[config.mk]
export PLATFORM = asap7
export DESIGN_NAME = fetch_pc_unit
export DESIGN_NICKNAME = d
export VERILOG_FILES = /design/src/rtl/fetch_pc_unit.sv
export SDC_FILE = /design/constraint.sdc
export NUM_CORES = 1
export LEC_CHECK = 0
export BUFFER_PORTS_ARGS = -buffer_cell BUFx2_ASAP7_75t_R
export CORE_MARGIN = 3
export CORE_UTILIZATION = 52
export CORNER = BC
export DETAILED_ROUTE_END_ITERATION = 8
export HOLD_SLACK_MARGIN = 12.0
export PLACE_DENSITY_LB_ADDON = 0.08
export SYNTH_ARGS = -nofsm -noshare
export SYNTH_HDL_FRONTEND = slang
export SYNTH_SLANG_ARGS = --single-unit
[constraint.sdc]
# times in ps, capacitances in fF
create_clock -name i_clk -period 350 [get_ports i_clk]
set_clock_uncertainty 15 [all_clocks]
set_input_delay 17.5 -clock i_clk [delete_from_list [all_inputs] [get_ports i_clk]]
set_output_delay 17.5 -clock i_clk [all_outputs]
set_load 1 [all_outputs]
[src/rtl/fetch_pc_unit.sv]
// -----------------------------------------------------------------------------
// fetch_pc_unit
//
// Instruction-fetch front end of the 5-stage RISC-V pipeline. Owns the fetch
// PC, presents it to the BTB and instruction memory, and picks the next PC
// (redirect > hold > BTB target > PC+4). Accepted fetches are registered into
// the IF/ID pipeline register together with their prediction metadata, so
// execute can later detect mispredictions and update the BTB.
//
// Optional feature: define BRANCH_PERF_EN to build saturating counters of
// taken predictions issued and redirects received. Without it the counter
// ports are tied to zero and no counter flops exist.
//
// Parameters:
//   RESET_PC  PC loaded on reset (word aligned)
//   CNT_W     width of the performance counters
//
// Ports:
//   i_clk, i_rst_n      clock, asynchronous active-low reset
//   i_stall             hazard stall: hold PC and IF/ID
//   i_imem_ready        instruction memory accepts the request at o_pc
//   i_btb_hit/_target   same-cycle BTB lookup result for o_pc
//   i_redirect/_pc      execute-stage correction and the correct PC
//   o_pc                fetch PC (BTB index/tag, imem address)
//   o_if_valid          fetch request at o_pc is valid this cycle
//   o_id_*              IF/ID register: valid, PC, predicted taken, predicted next PC
//   o_flush             high the cycle after a redirect, kills decode
//   o_pred_cnt          taken predictions issued   (BRANCH_PERF_EN)
//   o_redir_cnt         redirects received         (BRANCH_PERF_EN)
// -----------------------------------------------------------------------------
module fetch_pc_unit #(
  parameter logic [31:0] RESET_PC = 32'h0000_0000,
  parameter int unsigned CNT_W    = 32
) (
  input  logic             i_clk,
  input  logic             i_rst_n,
  input  logic             i_stall,
  input  logic             i_imem_ready,
  input  logic             i_btb_hit,
  input  logic [31:0]      i_btb_target,
  input  logic             i_redirect,
  input  logic [31:0]      i_redirect_pc,
  output logic [31:0]      o_pc,
  output logic             o_if_valid,
  output logic             o_id_valid,
  output logic [31:0]      o_id_pc,
  output logic             o_id_pred_taken,
  output logic [31:0]      o_id_pred_target,
  output logic             o_flush,
  output logic [CNT_W-1:0] o_pred_cnt,
  output logic [CNT_W-1:0] o_redir_cnt
);

  typedef enum logic [1:0] {
    S_BOOT,
    S_RUN,
    S_WAIT_MEM
  } state_e;

  state_e      state_q, state_d;
  logic [31:0] pc_q, pc_d;
  logic        id_valid_q, id_valid_d;
  logic [31:0] id_pc_q, id_pc_d;
  logic        id_taken_q, id_taken_d;
  logic [31:0] id_target_q, id_target_d;
  logic        flush_q;

  logic [31:0] redirect_tgt;
  logic [31:0] pred_next;
  logic        id_load;

  // Targets are forced to word alignment; low bits from the sources are ignored.
  assign redirect_tgt = i_redirect_pc & ~32'h3;
  assign pred_next    = i_btb_hit ? (i_btb_target & ~32'h3) : (pc_q + 32'd4);

  // A fetch is accepted only in RUN; WAIT_MEM re-issues the held PC first.
  assign id_load = (state_q == S_RUN) && i_imem_ready && !i_stall && !i_redirect;

  // NOTE: every signal assigned in an always_comb gets a default at the top,
  // so no path leaves it unassigned and no latch is inferred.
  always_comb begin
    state_d     = state_q;
    pc_d        = pc_q;
    o_if_valid  = (state_q != S_BOOT);
    id_valid_d  = id_valid_q;
    id_pc_d     = id_pc_q;
    id_taken_d  = id_taken_q;
    id_target_d = id_target_q;

    unique case (state_q)
      S_BOOT:     state_d = S_RUN;
      S_RUN:      if (!i_redirect && !i_imem_ready) state_d = S_WAIT_MEM;
      S_WAIT_MEM: if (i_redirect || i_imem_ready) state_d = S_RUN;
      default:    state_d = S_BOOT;
    endcase

    // PC advances exactly when a fetch is accepted; a redirect always wins.
    if (i_redirect) begin
      pc_d = redirect_tgt;
    end else if (id_load) begin
      pc_d = pred_next;
    end

    if (i_redirect) begin
      id_valid_d = 1'b0;
    end else if (id_load) begin
      id_valid_d  = 1'b1;
      id_pc_d     = pc_q;
      id_taken_d  = i_btb_hit;
      id_target_d = pred_next;
    end else if (!i_stall) begin
      id_valid_d = 1'b0;
    end
  end

  // NOTE: sequential state uses non-blocking assignments so every flop samples
  // the pre-edge values regardless of statement order.
  always_ff @(posedge i_clk or negedge i_rst_n) begin
    if (!i_rst_n) begin
      state_q     <= S_BOOT;
      pc_q        <= RESET_PC;
      id_valid_q  <= 1'b0;
      id_pc_q     <= '0;
      id_taken_q  <= 1'b0;
      id_target_q <= '0;
      flush_q     <= 1'b0;
    end else begin
      state_q     <= state_d;
      pc_q        <= pc_d;
      id_valid_q  <= id_valid_d;
      id_pc_q     <= id_pc_d;
      id_taken_q  <= id_taken_d;
      id_target_q <= id_target_d;
      flush_q     <= i_redirect;
    end
  end

  assign o_pc             = pc_q;
  assign o_id_valid       = id_valid_q;
  assign o_id_pc          = id_pc_q;
  assign o_id_pred_taken  = id_taken_q;
  assign o_id_pred_target = id_target_q;
  assign o_flush          = flush_q;

`ifdef BRANCH_PERF_EN
  logic [CNT_W-1:0] pred_cnt_q, redir_cnt_q;

  // Both counters stick at all-ones instead of wrapping.
  always_ff @(posedge i_clk or negedge i_rst_n) begin
    if (!i_rst_n) begin
      pred_cnt_q  <= '0;
      redir_cnt_q <= '0;
    end else begin
      if (id_load && i_btb_hit && !(&pred_cnt_q)) pred_cnt_q <= pred_cnt_q + CNT_W'(1);
      if (i_redirect && !(&redir_cnt_q)) redir_cnt_q <= redir_cnt_q + CNT_W'(1);
    end
  end

  assign o_pred_cnt  = pred_cnt_q;
  assign o_redir_cnt = redir_cnt_q;
`else
  assign o_pred_cnt  = '0;
  assign o_redir_cnt = '0;
`endif

endmodule

======== Yosys cells after proc, flatten, opt, wreduce, memory -nomap -nowiden ========
Index checks and enable logic that the tools add are counted.
cells by class
  $add $sub $neg .......................... 1
  multipliers ............................. 0
  divide/modulo/power cells ............... 0
  magnitude comparators ................... 0
  eq/ne operators ......................... 5
  shift operators ......................... 0
  muxes and demuxes ....................... 9
  bitwise operators ....................... 1
  reductions and logical operators ........ 13
operators by type and width
  kind                                           number
  two-way mux 32 bit                             3
  adder 32 x 3 -> 32 bit, second input constant  1
  case mux 2 bit (3 select lines)                1
  logical AND 1 bit                              4
  two-way mux 2 bit                              2
  AND reduction 2 bit                            2
  nonzero test 2 bit                             2
  zero test 1 bit                                3
  two-way mux 1 bit                              3
  != test 3 x 1 -> 1 bit, second input constant  1
  == test 2 x 1 -> 1 bit, second input constant  1
  == test 2 bit, second input constant           1
  zero test 2 bit                                1
  != test 2 x 1 -> 1 bit, second input constant  1
  != test 2 bit, second input constant           1
  logical OR 1 bit                               1
  inverter 1 bit                                 1
word-level totals
  flip-flop bits (word level) ............. 101
  latch bits .............................. 0
  memory bits (writable) .................. 0
  bits in read-only memories .............. 0
  input port bits ......................... 70
  output and inout port bits .............. 164
  logic and storage cells ................. 36
  memories kept ........................... 0

======== Logic depth before layout (Yosys ltp) ========
  word-level depth ........................ 6
  depth in mapped cells ................... 8
  gate-level depth less buffers ........... 5

======== Worst setup path before layout ========
OpenSTA, ideal clock, no wires.
  path kind ............................... reg-to-reg
  start point ............................. register pc_q[5] (netlist: o_pc[5])
  end point ............................... register id_target_q[23] (netlist: o_id_pred_target[23])
  library setup time ...................... 15.4 ps
  data arrival time ....................... 225.9 ps
  required time ........................... 319.6 ps
  path slack .............................. 93.7 ps
  stages on the path, launching flop included .. 8
  path buffers ............................ 2
  clock period less this slack ............ 256.3 ps
  path through ............................ DFFASRHQNx1 -> OR5x1 -> BUFx3 -> OR4x1 -> BUFx2 -> OA21x2 -> OR3x1 -> AOI22x1
between the ends
  word-level cells in the longest chain between the ends .. 2
ends and longest elaborated chain
  element                 line  RTL
  start, declared         61    logic [31:0] pc_q, pc_d;
  start signal, assigned  129   pc_q <= pc_d;
  adder 32 x 3 -> 32 bit  74    assign pred_next = i_btb_hit ? (i_btb_target & ~32'h3) : (pc_q + 32'd4);
  two-way mux 32 bit      74
  end signal, assigned    133   id_target_q <= id_target_d;
  end, declared           65    logic [31:0] id_target_q, id_target_d;
Every way passes these cells.
A chain may end at the register's enable or synchronous reset.

======== Final worst setup path ========
  start point ............................. register pc_q[2] (netlist: o_pc[2])
  end point ............................... register id_target_q[24] (netlist: o_id_pred_target[24])
Same word-level chain as after synthesis.

==> run summary <==
outcome: finished, final reports clean
Worst Path Max Fanout: 18
clk sink count: 101
Worst Hold Path Cells: 5
Rows: 46
reg-to-reg slack, setup: 37 ps
share of layout cells above drive strength 1: 0.482
startpoint types: flip-flop
Avg Inst Size Synth: 0.136 um2
Setup-failing EPs final: 0
CP endpoint kind: flip-flop
1st-iter DRT viols: 181
Resize count post-CTS: 0
WL final: 2790 um
setup TNS: 0 ps
Crit Path Class: flip-flop to flip-flop
Pre-Repair DR Iteration Count: 4
HP Start: i_btb_target[11]
die area: 350 um2
Worst-Skew Late Latency: 50 ps
Top-Level Pins: 234
H-tree Lvls: 3
CTS tree: done
core box area: 157 um2
cell area after layout: 118 um2
minimum clock period: 313 ps
Clock Pin Slew Worst Setup and Hold Paths: 22 ps
GR Overflow Total: 0
number of diodes: 0
Clock Path Buffers: 2
crit path DAT: 336 ps
Min-Delay Path Class: input pin to flip-flop
DPL Wire Length: 2010 um
largest net degree at the start of global routing: 69
Mapped Cells: 618
Max-Cap Viols: 0
crit path cell chain: OR5x1, OR4x1, BUFx3, OA31x2, OR3x1, AOI22x1, BUFx2
DIE HEIGHT: 18.7 um
Hold EP: o_id_pred_target[11]
Final GP Congestion: 0.579
slowest CP cell: OR4x1
Ys Warns: 1
Lkg Pwr: 0.0553 uW
RSZ-0062 raised after global routing: no
effective utilization at floorplan: 0.536
Die Wd: 18.7 um
remaining antenna violation count: 0
Clk Tree Root Cell: BUFx4
Worst Tran Pin Value: 128 ps
Seq/Total Area, Yosys: 0.456
vias in the first global route: 6946
via count: 7681
drt drc: 0
PD cells: 12000 nW/um2
delay of the slowest cell on the worst path: 66 ps
Post-DP Area: 99.6 um2
mapped cell area: 84.1 um2
Reg2Reg Launch Point: o_pc[2]
top cells by area, synth: DFFASRHQNx1 46%, BUFx2 8.6%, INVx1 5.7%
Port Buffers: 165
commonest non-fill, non-tap cell in the layout: BUFx2
# fillers: 799
R2R Path End: o_id_pred_target[24]
Max Clock Freq: 3190 MHz
nets@finish: 1156
commonest cells after routing, fill and taps aside: 385 x BUFx2, 109 x INVx1, 101 x DFFASRHQNx1, 101 x TIEHIx1, 64 x TIELOx1
Critical Path RT: 373 ps
post-synth top area share: 0.456
Inserted Clock Buffers: 9
Unique masters post-synth: 33
Fin. Hold Viols: 0
Area Growth Syn to Fin: 39.8%
Worst slew margin: 0.599
first-pass GRT wire length: 4000 um
Routed wire per std cell: 2.36 um
VDD IR max: 3.51 mV
Seq cells post-synth: 101
overall power: 1410 uW
Final Max Tran Viols: 0
Total Routing Usage GR: 0.0917
area leader, netlist: DFFASRHQNx1
Via density: 6.49
ratio of final minimum period to clock period: 0.895
reg2reg path depth: 7
==> timing repair <==
action,4_1_cts,5_1_grt
setup buffers,0,0
hold buffers,194,26
endpoints found under the hold margin,101,28
==> how the worst max path moves through the flow <==
stage	startpoint	to	slack, ps	cells after the start
after floorplan	o_pc[5]	o_id_pred_target[23]	94	7
final	o_pc[2]	o_id_pred_target[24]	37	7
after detailed placement	o_pc[2]	o_id_pred_target[20]	56	6
after global placement	o_pc[2]	o_id_pred_target[20]	59	6
after CTS	o_pc[2]	o_id_pred_target[20]	39	7
after global routing	o_pc[2]	o_id_pred_target[20]	26	7
==> final cells by class <==
type / count / area, um2 / share of cell area
timing repair buffer: 396 / 29.1 / 0.248
clock buffer: 12 / 1.62 / 0.0138
multi-input combinational: 304 / 33.5 / 0.285
inverter: 109 / 4.77 / 0.0406
sequential: 101 / 38.3 / 0.326
tie: 165 / 7.22 / 0.0614
clock inverter: 4 / 0.321 / 0.00273
tap: 92 / 2.68 / 0.0228
==> worst max-delay path: cells and delay by family (launching register included) <==
kind / cells / cell delay [ps]
buffers and inverters: 2 / 51
AND/OR/NAND/NOR: 3 / 130
flip-flops: 1 / 65
AO/OA/AOI/OAI: 2 / 32
==> synth_stat cells, drive strengths merged <==
library cell  number
OA31               3
OR4               14
OR5                6
AND4               1
AO221             12
AOI221             1
AO222             17
OAI21             12
INV              109
AO211              1
AND5               1
TIEHI              1
AOI22              4
TIELO              1
AO21              29
NOR3               4
AO22              11
MAJ                1
AND3               4
AND2              13
NAND2             50
AO32               2
DFFASRHQN        101
OA21              46
OA211             13
NOR2               7
BUF              102
OR2                8
OR3               28
XNOR2             11
AOI21              5
==> metal layers <==
metal / up-vias / track usage / wire (um)
M5: 0 / 0.0368 / 203
M7: - / 0 / 0
M3: 716 / 0.180 / 1290
M6: 0 / 0 / 0
M1: 2772 / - / -
M4: 154 / 0.0575 / 488
M2: 4039 / 0.176 / 808
==> flip-flops by register name, summed over array words and instances (netlist names) <==
signal	count
o_pc	32
o_id_pred_taken	1
o_id_pc	32
o_id_pred_target	32
state_q	2
o_flush	1
o_id_valid	1
==> report_power, final <==
part | switching, uW | total, uW | internal [uW] | leakage [uW]
combinational | 248 | 548 | 301 | 0.0419
sequential | 64.1 | 577 | 513 | 0.0118
clock | 153 | 280 | 126 | 0.00160
total | 465 | 1410 | 940 | 0.0553
==> metrics by stage <==
stage          setup WS (ps)  instances  utilization  hold slack [ps]
2_1_floorplan           93.7        781            -            -14.4
3_3_place_gp            58.6        947        0.634             16.0
3_5_place_dp            56.0        947        0.634             16.2
4_1_cts                 38.9       1157        0.737            -9.12
5_1_grt                 26.4       1183        0.749             12.0
6_report                36.9       1183        0.749             14.3
==> kinds of logic (layout without fill, tap and decap cells) <==
group | count (synthesis) | count (layout) | share of synthesized area
compound gates | 156 | 156 | 0.224
xor+xnor | 11 | 11 | 0.0210
fa+ha+maj | 1 | 1 | 0.00156
buf+inv | 211 | 521 | 0.147
flops | 101 | 101 | 0.456
other cells | 2 | 165 | 0.00104
simple gates | 136 | 136 | 0.150
No activity file was read; power rests on OpenSTA's default activity.
